<file path="config.mk">
export PLATFORM = asap7
export DESIGN_NAME = if_stage
export DESIGN_NICKNAME = d
export VERILOG_FILES = /design/src/rtl/if_stage.sv
export SDC_FILE = /design/constraint.sdc
export NUM_CORES = 1
export LEC_CHECK = 0
export BUFFER_PORTS_ARGS = -buffer_cell BUFx2_ASAP7_75t_R
export CAP_MARGIN = 30
export CORE_ASPECT_RATIO = 0.7
export CORE_MARGIN = 0.75
export CORE_UTILIZATION = 35
export CORNER = BC
export CTS_BUF_LIST = BUFx8_ASAP7_75t_R
export DETAILED_ROUTE_END_ITERATION = 8
export HOLD_SLACK_MARGIN = 3.0
export SLEW_MARGIN = 15
export SYNTH_ARGS = -nofsm -noshare
export SYNTH_HDL_FRONTEND = slang
export SYNTH_SLANG_ARGS = --single-unit
export TNS_END_PERCENT = 10
</file>
<file path="constraint.sdc">
# times in ps, capacitances in fF
create_clock -name i_clk -period 270 [get_ports i_clk]
set_input_delay 0 -clock i_clk [delete_from_list [all_inputs] [get_ports i_clk]]
set_output_delay 0 -clock i_clk [all_outputs]
set_load 2 [all_outputs]
</file>
<file path="src/rtl/if_stage.sv">
// ---------------------------------------------------------------------------
// if_stage : instruction-fetch stage of a 5-stage MIPS pipeline.
//
// Owns the program counter, presents it to instruction memory and captures
// the returned word into the IF/ID pipeline register. Honours hazard-unit
// stalls, flushes and branch/jump redirects resolved in ID.
//
// Optional build macro: IF_STAGE_PERF_CNT_EN
//   When defined, adds o_fetch_count / o_bubble_count performance counters.
//
// Ports:
//   i_clk            rising-edge clock
//   i_reset          synchronous, active-high reset
//   i_stall          hold PC and IF/ID contents
//   i_flush          replace IF/ID contents with a bubble
//   i_redirect_valid load i_redirect_pc into PC (taken branch/jump)
//   i_redirect_pc    redirect target, bits [1:0] ignored
//   o_im_addr        byte address to instruction memory (= PC)
//   i_im_instr       instruction word returned combinationally for o_im_addr
//   o_ifid_instr     IF/ID instruction register
//   o_ifid_pc4       IF/ID PC+4 register
//   o_ifid_valid     IF/ID holds a real instruction (0 = bubble)
//   o_fetch_count    (perf build) count of real fetches into IF/ID
//   o_bubble_count   (perf build) count of bubbles loaded into IF/ID
// ---------------------------------------------------------------------------
module if_stage #(
  parameter logic [31:0] RESET_PC = 32'h0000_0000,
  parameter logic [31:0] NOP_WORD = 32'h0000_0000
) (
  input  logic        i_clk,
  input  logic        i_reset,
  input  logic        i_stall,
  input  logic        i_flush,
  input  logic        i_redirect_valid,
  input  logic [31:0] i_redirect_pc,
  output logic [31:0] o_im_addr,
  input  logic [31:0] i_im_instr,
  output logic [31:0] o_ifid_instr,
  output logic [31:0] o_ifid_pc4,
  output logic        o_ifid_valid
`ifdef IF_STAGE_PERF_CNT_EN
  ,
  output logic [31:0] o_fetch_count,
  output logic [31:0] o_bubble_count
`endif
);

  logic [31:0] r_pc;
  logic [31:0] r_ifid_instr;
  logic [31:0] r_ifid_pc4;
  logic        r_ifid_valid;

  logic [31:0] w_pc4;
  logic [31:0] w_redirect_aligned;
  logic [31:0] w_pc_nxt;
  logic [31:0] w_instr_nxt;
  logic [31:0] w_pc4_nxt;
  logic        w_valid_nxt;

  // Wraps modulo 2^32 naturally.
  assign w_pc4              = r_pc + 32'd4;
  assign w_redirect_aligned = i_redirect_pc & 32'hFFFF_FFFC;

  // Next-value selection in priority order: redirect, stall+flush, stall,
  // flush, normal advance. ifid_pc4 is only refreshed on a real fetch.
  always_comb begin
    w_pc_nxt    = r_pc;
    w_instr_nxt = r_ifid_instr;
    w_pc4_nxt   = r_ifid_pc4;
    w_valid_nxt = r_ifid_valid;
    if (i_redirect_valid) begin
      w_pc_nxt    = w_redirect_aligned;
      w_instr_nxt = NOP_WORD;
      w_valid_nxt = 1'b0;
    end else if (i_stall && i_flush) begin
      w_instr_nxt = NOP_WORD;
      w_valid_nxt = 1'b0;
    end else if (i_stall) begin
      // hold everything
    end else if (i_flush) begin
      w_pc_nxt    = w_pc4;
      w_instr_nxt = NOP_WORD;
      w_valid_nxt = 1'b0;
    end else begin
      w_pc_nxt    = w_pc4;
      w_instr_nxt = i_im_instr;
      w_pc4_nxt   = w_pc4;
      w_valid_nxt = 1'b1;
    end
  end

  always_ff @(posedge i_clk) begin
    if (i_reset) begin
      r_pc         <= RESET_PC;
      r_ifid_instr <= NOP_WORD;
      r_ifid_pc4   <= 32'd0;
      r_ifid_valid <= 1'b0;
    end else begin
      r_pc         <= w_pc_nxt;
      r_ifid_instr <= w_instr_nxt;
      r_ifid_pc4   <= w_pc4_nxt;
      r_ifid_valid <= w_valid_nxt;
    end
  end

  assign o_im_addr    = r_pc;
  assign o_ifid_instr = r_ifid_instr;
  assign o_ifid_pc4   = r_ifid_pc4;
  assign o_ifid_valid = r_ifid_valid;

`ifdef IF_STAGE_PERF_CNT_EN
  logic [31:0] r_fetch_count;
  logic [31:0] r_bubble_count;
  logic        w_fetch;
  logic        w_bubble;

  // Any redirect or flush loads a bubble; a fetch needs no hazard input.
  assign w_fetch  = !i_redirect_valid && !i_stall && !i_flush;
  assign w_bubble = i_redirect_valid || i_flush;

  always_ff @(posedge i_clk) begin
    if (i_reset) begin
      r_fetch_count  <= 32'd0;
      r_bubble_count <= 32'd0;
    end else begin
      if (w_fetch)  r_fetch_count  <= r_fetch_count + 32'd1;
      if (w_bubble) r_bubble_count <= r_bubble_count + 32'd1;
    end
  end

  assign o_fetch_count  = r_fetch_count;
  assign o_bubble_count = r_bubble_count;
`endif

endmodule

</file>
==> qor.csv, run 1 <==
metric;value;unit
slack of the worst reg-to-reg path;29;ps
first-pass GRT wire length;2820;um
clk slew on worst S/H paths;15;ps
path depth of the worst reg2reg path;6;
Rows;43;
setup_tns;0;ps
Slew Limit Fails;0;
RSZ-0062 raised after global routing;no;
commonest non-fill, non-tap cells in the layout;327 x BUFx2, 101 x INVx1, 93 x DFFHQNx1;
Syn Std Cell Area;69.2;um^2
syn avg cell area;0.121;um^2
clock skew;3.69;ps
Hold Path Stages;5;
H-tree Lvls;3;
Pwr per Cell Area;12400;nW/um^2
GR Util M4;3.39;%
largest net degree at the start of global routing;43;
Finished Layout Cells;974;
final count of hold timing violations;0;
Initial Util;35.5;%
worst-path maximum fanout;10;
Worst slew margin;67.2;%
complex-gate fraction of the synthesized area;21.7;%
DP Area;81.3;um^2
Post-DRT Antenna Nets;0;
fin crit share;89.4;%
routed length per placed instance;1.86;um
simple-gate portion of the synthesized area;23.6;%
placer congestion estimate;0.549;
Async SR Flop Fraction;0;%
Layout Nets;952;
post-layout power;1190;uW
slowest CP cell;DFFHQNx1;
dpl cells;790;
full die area;243;um^2
Worst R2R Start;o_im_addr[3];
drt initial violations;96;
Die H;13.3;um
DR pass1 iterations;4;
die width;18.3;um
largest family of logic cells by synthesized area;simple AND/OR/NAND/NOR gates;
XOR/XNOR share of the synthesized area;4.66;%
CTS buffer count;9;
Fmax;4.14;GHz
Ys Warns;1;
# IOs;166;
final WL;1820;um
GRT Overall Usage;9.07;%
clock buffer depth;2;
routing usage on M3;17.3;%
synthesized instance count;570;
PortBufs;159;
post-route cell area;96.4;um^2
Critical Path RT;312;ps
CTS root buf;BUFx8;
hold_sp;i_redirect_pc[19];
post-DR vias/cell;6.30;
CP arrival;283;ps
most crowded layer after global routing;M2;
Yosys reg bits;93;
M2 Resource Use GR;20.6;%
Core ar.;195;um^2
HPWL after DPL;1230;um
Main synth FF type;DFFHQNx1;
final setup violation count;0;
Adder-Cell Fraction of Synth Area;0;%
Crit path largest cell delay;48;ps
proportion of layout cells with a drive suffix above 1;55.9;%
CTS tree;built;
Clock Latency Late Sink;44;ps
crit path cell chain;OR4x1, OR2x2, OR3x2, OR4x2, XNOR2x1, OA211x2;
Peak VDD IR;0.00427;V
commonest non-fill, non-tap cell in the layout;BUFx2;
Slew @ Worst Pin;105;ps
Area Overhead vs Synth;39.3;%
crit path buf inv count;0;
sequential area share after synthesis;39.2;%
Worst Hold End;o_im_addr[19];
total congestion overflow;0;
Largest delay share family, worst path;simple AND/OR/NAND/NOR gates;
vias in the first global route;5832;
Post-CTS Resized;0;
# fillers;1043;
drt drc;0;
status;finished clean;
worst reg2reg endpoint;o_ifid_pc4[31];
DR vias;6138;
MaxCap Viol Count;0;
Crit Path Class;flip-flop to flip-flop;
CP Launch Type;flip-flop;
P_leak;0.0609;uW
Post-Route Utilization;49.4;%
CP Capture Type;flip-flop;
Final Critical Period;241;ps
n_diodes;0;
CTS Sinks;93;
Distinct cells, synth;31;
worst hold path type;primary input to flip-flop;
==> routing by layer <==
metal | vias up | routed length, um | part of all wire [%]
M7 | - | 0 | 0
M5 | 0 | 78 | 4.3
M6 | 0 | 0 | 0
M1 | 2475 | - | -
M4 | 115 | 157 | 8.6
M2 | 3196 | 750 | 41
M3 | 352 | 829 | 46
==> cell usage after synthesis, drive strengths merged, types with 12 or more instances <==
master    n  share of area [%]
AND2     65                8.2
AND3     15                1.9
AO21     36                4.6
AO22     35                6.6
BUF      39                4.4
DFFHQN   93                 39
INV     101                6.4
NAND2    21                2.7
NOR2     24                3.0
OA21     23                3.4
OA211    15                2.5
OR2      12                1.6
OR3      26                3.4
OR4      15                2.3
XNOR2    19                4.4
==> logic make-up (layout without fill, tap and decap cells) <==
logic type / Yosys count / in the layout
other cells: 1 / 4
simple gates: 181 / 181
xor+xnor: 20 / 20
buf+inv: 140 / 455
compound gates: 135 / 135
flops: 93 / 93
==> state kept, by name, indices dropped and copies added (netlist names) <==
| signal | count |
|---|---|
| o_ifid_instr | 32 |
| o_ifid_pc4 | 30 |
| o_im_addr | 30 |
| o_ifid_valid | 1 |
==> how the worst max path moves through the flow <==
stage,from,endpoint,slack (ps),cells past startpoint
floorplan,o_im_addr[2],o_ifid_pc4[31],23,8
global placement,o_im_addr[3],o_ifid_pc4[31],29,6
detailed placement,o_im_addr[3],o_ifid_pc4[31],26,6
CTS,o_im_addr[3],o_ifid_pc4[30],32,6
global route,o_im_addr[3],o_ifid_pc4[31],22,6
finish,o_im_addr[3],o_ifid_pc4[31],29,6
==> cell type report <==
class	instances	area (um^2)	share of cell area, %
timing repair buffer	338	24.8	25.7
clock buffer	9	1.57	1.63
sequential	93	27.1	28.1
tie	4	0.175	0.182
multi-input combinational	336	34.6	35.8
inverter	101	4.42	4.58
clock inverter	7	1.24	1.29
tap	86	2.51	2.60
==> through the flow <==
| stage | hold WS (ps) | setup slack [ps] |
|---|---|---|
| floorplan | 2.97 | 23.5 |
| global placement | 16.8 | 29.1 |
| detailed placement | 17.1 | 26.1 |
| CTS | -9.11 | 32.0 |
| global route | 3.03 | 22.4 |
| finish | 4.10 | 28.7 |
==> worst reg2reg max path, stage by stage (launching register included) <==
cell and delay [ps]:
DFFHQNx1 48, OR4x1 39, OR2x2 32, OR3x2 38, OR4x2 43, XNOR2x1 18
OA211x2 22
==> where the power goes <==
| group | total [uW] | switching (uW) | internal (uW) | leakage, uW |
|---|---|---|---|---|
| logic | 234 | 102 | 132 | 0.0436 |
| registers | 556 | 15.6 | 540 | 0.0152 |
| clock network | 403 | 226 | 176 | 0.00205 |
| total | 1190 | 345 | 848 | 0.0609 |
==> repair_timing <==
action / CTS / global route
endpoints found under the setup margin: 0 / 0
hold buffers: 162 / 6
endpoints found under the hold margin: 65 / 5
setup buffers: 0 / 0
Note: power is estimated with default switching activity, not from simulation.
==> run 2: changes to the inputs <==
--- a/config.mk
+++ b/config.mk
@@ -6,12 +6,11 @@
 export NUM_CORES = 1
 export LEC_CHECK = 0
 export BUFFER_PORTS_ARGS = -buffer_cell BUFx2_ASAP7_75t_R
-export CAP_MARGIN = 30
 export CORE_ASPECT_RATIO = 0.7
 export CORE_MARGIN = 0.75
 export CORE_UTILIZATION = 35
 export CORNER = BC
-export CTS_BUF_LIST = BUFx8_ASAP7_75t_R
+export CTS_BUF_LIST = BUFx2_ASAP7_75t_R
 export DETAILED_ROUTE_END_ITERATION = 8
 export HOLD_SLACK_MARGIN = 3.0
 export SLEW_MARGIN = 15
==> qor.csv, run 2 (same netlist as run 1, synthesis figures left out) <==
metric;value;unit;change
full die area;243;um^2;unchanged
Reg power frac;50.3;%;+3.7 points
n_diodes;0;;unchanged
Clock Power Share;26.7;%;-7.1 points
P_leak;0.0643;uW;+5.5%
MaxCap Viol Count;0;;unchanged
DR vias;6498;;+5.9%
DR pass1 iterations;4;;unchanged
proportion of layout cells with a drive suffix above 1;59.5;%;+3.6 points
worst-path maximum fanout;10;;unchanged
Initial Util;35.5;%;unchanged
total congestion overflow;0;;unchanged
H-tree Lvls;3;;unchanged
CTS tree;built;;
M2 wire length;764;um;+1.9%
Switching Share;31.2;%;+2.3 points
Rows;43;;unchanged
commonest non-fill, non-tap cells in the layout;415 x BUFx2, 101 x INVx1, 93 x DFFHQNx1;;
drt initial violations;103;;+7.3%
M3 WL;892;um;+7.6%
Post-DRT Antenna Nets;0;;unchanged
largest net degree at the start of global routing;43;;unchanged
CTS root buf;BUFx2;;
Slew Limit Fails;0;;unchanged
setup_tns;0;ps;unchanged
placer congestion estimate;0.549;;unchanged
drt drc;0;;unchanged
Worst slew margin;65.8;%;-1.3 points
Post-CTS Resized;0;;unchanged
CP arrival;299;ps;+16 ps
Die H;13.3;um;unchanged
WL M4;158;um;+0.64%
dpl cells;790;;unchanged
first-pass GRT wire length;2830;um;+0.46%
Area Overhead vs Synth;46.3;%;
Internal Power;760;uW;-10%
combinational share of power;23.0;%;+3.4 points
final hold slack;6.10;ps;+2.00 ps
post-DR vias/cell;6.17;;-2.1%
Finished Layout Cells;1053;;+8.1%
PortBufs;159;;unchanged
clock skew;6.58;ps;+2.89 ps
Core ar.;195;um^2;unchanged
die width;18.3;um;unchanged
Net Sw Power;344;uW;-0.24%
CTS buffer count;9;;unchanged
Clock Latency Late Sink;56;ps;+12 ps
# IOs;166;;unchanged
HPWL after DPL;1230;um;unchanged
fin crit share;91.3;%;+2.0 points
CP Launch Type;flip-flop;;
Layout Nets;1031;;+8.3%
post-CTS setup repair buffer count;0;;unchanged
number of flip-flops in the largest register;32;;unchanged
status;finished clean;;
GRT Overall Usage;9.08;%;about the same
vias in the first global route;5873;;+0.70%
final setup violation count;0;;unchanged
worst hold path type;primary input to flip-flop;;
final count of hold timing violations;0;;unchanged
CP Capture Type;flip-flop;;
Pwr per Cell Area;10900;nW/um^2;-12%
Critical Path RT;323;ps;+11 ps
final WL;1900;um;+4.5%
Fmax;4.05;GHz;-2.1%
clk slew on worst S/H paths;38;ps;+23 ps
clock buffer depth;2;;unchanged
Slew @ Worst Pin;109;ps;+4.23 ps
# hold bufs at CTS;165;;+1.9%
CTS Sinks;93;;unchanged
Post-Route Utilization;51.9;%;+2.5 points
RSZ-0062 raised after global routing;no;;
Crit Path Class;flip-flop to flip-flop;;
Peak VDD IR;0.00382;V;-10%
post-layout power;1100;uW;-7.5%
commonest non-fill, non-tap cell in the layout;BUFx2;;
Final Critical Period;247;ps;+5.28 ps
routed length per placed instance;1.80;um;-3.3%
run 2: changes by cell type in the layout (fill, tap and decap cells not counted):
cell   delta
BUFx8     -9
BUFx2    +88
run 2: area by class of cell:
cell class,instances,area (um^2)
tie cells,4,0.175
clock inverters,7,1.24
repair buffers,417,30.6
well taps,86,2.51
flip-flops and latches,93,27.1
multi-input cells,336,34.6
clock buffers,9,0.656
inverters,101,4.42
fillers,1041,93.7
run 2: metrics by stage:
step,cell area (um^2),setup slack [ps]
6_report,101,23.4
5_1_grt,101,17.0
4_1_cts,95.3,25.1
3_5_place_dp,81.3,26.1
3_3_place_gp,81.3,29.1
2_1_floorplan,69.3,23.5
run 2: power by group through the flow:
stage / sequential [uW] / clock, uW / combinational [uW]
finish: 555 / 295 / 254
global route: 556 / 314 / 264
CTS: 554 / 300 / 227
detailed placement: 573 / 0 / 180
global placement: 573 / 0 / 180
floorplan: 573 / 0 / 128
run 2: layer usage:
layer | part of all wire [%] | global-route usage (%)
M5 | 4.4 | 3.21
M4 | 8.3 | 3.52
M6 | 0 | 0
M7 | 0 | 0
M3 | 47 | 17.4
M2 | 40 | 20.3
run 2: worst paths after layout:
check	endpoint	start	slack (ps)	depth (start not counted)
worst max-delay path	o_ifid_pc4[31]	o_im_addr[3]	23	6
worst min-delay path	o_im_addr[22]	i_redirect_pc[22]	6	6
worst max register to register	o_ifid_pc4[31]	o_im_addr[3]	23	6
worst min register to register	o_ifid_pc4[30]	o_ifid_pc4[30]	49	2
run 2: worst max-delay path, stage by stage (launching register included):
cell,delay [ps]
DFFHQNx1,53
OR4x1,39
OR2x2,31
OR3x2,37
OR4x2,41
XNOR2x1,18
OA211x2,22
==> run 3: changes to the inputs <==
--- a/config.mk
+++ b/config.mk
@@ -6,13 +6,17 @@
 export NUM_CORES = 1
 export LEC_CHECK = 0
 export BUFFER_PORTS_ARGS = -buffer_cell BUFx2_ASAP7_75t_R
+export CELL_PAD_IN_SITES_DETAIL_PLACEMENT = 0
+export CELL_PAD_IN_SITES_GLOBAL_PLACEMENT = 1
 export CORE_ASPECT_RATIO = 0.7
 export CORE_MARGIN = 0.75
 export CORE_UTILIZATION = 35
 export CORNER = BC
 export CTS_BUF_LIST = BUFx2_ASAP7_75t_R
+export CTS_CLUSTER_SIZE = 16
 export DETAILED_ROUTE_END_ITERATION = 8
 export HOLD_SLACK_MARGIN = 3.0
+export PLACE_DENSITY_LB_ADDON = 0.1
 export SLEW_MARGIN = 15
 export SYNTH_ARGS = -nofsm -noshare
 export SYNTH_HDL_FRONTEND = slang
==> qor.csv, run 3 (same netlist as run 1, synthesis figures left out) <==
metric;value;unit;change
CTS Sinks;93;;unchanged
HPWL after DPL;1250;um;+2.1%
DR pass1 iterations;3;;-1
Area Overhead vs Synth;41.3;%;
CTS root buf;BUFx2;;
Layout Nets;994;;-3.6%
Reg power frac;53.0;%;+2.7 points
clock skew;5.10;ps;-1.47 ps
commonest non-fill, non-tap cell in the layout;BUFx2;;
vias in the first global route;6048;;+3.0%
Net Sw Power;303;uW;-12%
Crit Path Class;flip-flop to flip-flop;;
Critical Path RT;320;ps;-3 ps
fin crit share;90.0;%;-1.4 points
H-tree Lvls;3;;unchanged
final WL;1850;um;-2.7%
DR vias;6321;;-2.7%
# fillers;1110;;+6.6%
M3 WL;834;um;-6.5%
final setup violation count;0;;unchanged
CTS buffer count;9;;unchanged
Switching Share;29.0;%;-2.1 points
CTS tree;built;;
die width;18.3;um;unchanged
Peak VDD IR;0.00349;V;-8.7%
drt initial violations;130;;+26%
Internal Power;740;uW;-2.6%
status;finished clean;;
PortBufs;159;;unchanged
GRT Overall Usage;9.18;%;+0.11 points
Pwr per Cell Area;10700;nW/um^2;-2.1%
WL M4;141;um;-11%
setup_tns;0;ps;unchanged
Rows;43;;unchanged
n_diodes;0;;unchanged
drt drc;0;;unchanged
Fmax;4.12;GHz;+1.5%
Die H;13.3;um;unchanged
full die area;243;um^2;unchanged
clock buffer depth;2;;unchanged
Final Critical Period;243;ps;-3.68 ps
commonest non-fill, non-tap cells in the layout;377 x BUFx2, 101 x INVx1, 93 x DFFHQNx1;;
Post-CTS Resized;0;;unchanged
MaxCap Viol Count;0;;unchanged
first-pass GRT wire length;2860;um;+1.2%
Core ar.;195;um^2;unchanged
Clock Latency Late Sink;52;ps;-4 ps
CP arrival;293;ps;-6 ps
worst-path maximum fanout;10;;unchanged
placer congestion estimate;0.522;;-4.9%
largest net degree at the start of global routing;33;;-23%
RSZ-0062 raised after global routing;no;;
Clock Power Share;23.2;%;-3.5 points
Post-Route Utilization;50.2;%;-1.8 points
Slew @ Worst Pin;113;ps;+3.61 ps
P_leak;0.0618;uW;-3.9%
Post-DRT Antenna Nets;0;;unchanged
routed length per placed instance;1.82;um;+0.90%
Slew Limit Fails;0;;unchanged
post-DR vias/cell;6.23;;+0.92%
Worst slew margin;64.7;%;-1.1 points
clk slew on worst S/H paths;34;ps;-4 ps
top sig layer;M5;;
post-layout power;1040;uW;-5.5%
total congestion overflow;0;;unchanged
# IOs;166;;unchanged
number of flip-flops in the largest register;32;;unchanged
CP Launch Type;flip-flop;;
CP Capture Type;flip-flop;;
combinational share of power;23.8;%;+0.8 points
worst hold path type;primary input to flip-flop;;
M2 wire length;802;um;+5.0%
final count of hold timing violations;0;;unchanged
Initial Util;35.5;%;unchanged
proportion of layout cells with a drive suffix above 1;57.8;%;-1.7 points
[run 3: cell types whose count changed in the layout (fill, tap and decap cells not counted), sizes merged]
| cell | previous run | this run |
|---|---|---|
| CKINVDC | 2 | 0 |
| BUF | 426 | 390 |
[run 3: timing repair]
action	4_1_cts	5_1_grt
setup buffers	0	0
endpoints found under the setup margin	0	0
endpoints found under the hold margin	71	30
hold buffers	164	44
[run 3: worst max-delay path, cell delays in order, from the launching register on]
cell and delay [ps]:
DFFHQNx1 53, OR4x2 37, OR2x2 29, OR3x2 37, OR4x2 42, XNOR2x1 18
OA211x2 22
[run 3: routing by layer]
| metal | up-vias | GRT usage (%) |
|---|---|---|
| M1 | 2557 | - |
| M2 | 3326 | 21.3 |
| M3 | 337 | 17.5 |
| M4 | 101 | 3.20 |
| M5 | 0 | 2.86 |
| M6 | 0 | 0 |
| M7 | - | 0 |
[run 3: power by group through the flow]
| stage | Combinational [uW] | Clock, uW | Sequential, uW |
|---|---|---|---|
| after floorplan | 128 | 0 | 573 |
| after global placement | 182 | 0 | 573 |
| after detailed placement | 183 | 0 | 573 |
| after CTS | 234 | 249 | 553 |
| after global routing | 260 | 261 | 555 |
| final | 248 | 242 | 553 |
[run 3: final timing paths]
check	slack, ps	cells after the start	to	startpoint
hold / removal	5	4	o_ifid_pc4[27]	i_reset
hold reg to reg	47	2	o_ifid_pc4[27]	o_ifid_pc4[27]
setup reg to reg	27	6	o_ifid_pc4[31]	o_im_addr[6]
setup / recovery	27	6	o_ifid_pc4[31]	o_im_addr[6]
[run 3: layout make-up]
class / count / area (um^2) / area share (%)
sequential: 93 / 27.1 / 27.7
clock inverter: 5 / 0.350 / 0.358
multi-input combinational: 336 / 34.6 / 35.3
tap: 86 / 2.51 / 2.56
tie: 4 / 0.175 / 0.179
clock buffer: 10 / 0.729 / 0.745
inverter: 101 / 4.42 / 4.52
timing repair buffer: 380 / 27.9 / 28.6
[run 3: per-stage QoR]
| step | area, um^2 | hold slack [ps] | std cells | setup WS [ps] |
|---|---|---|---|---|
| after floorplan | 69.3 | 2.97 | 573 | 23.5 |
| after global placement | 81.6 | 16.2 | 792 | 32.0 |
| after detailed placement | 81.6 | 16.4 | 792 | 28.9 |
| after CTS | 94.6 | -29.0 | 971 | 28.6 |
| after global routing | 97.8 | 3.03 | 1015 | 18.9 |
| final | 97.8 | 4.91 | 1015 | 27.1 |
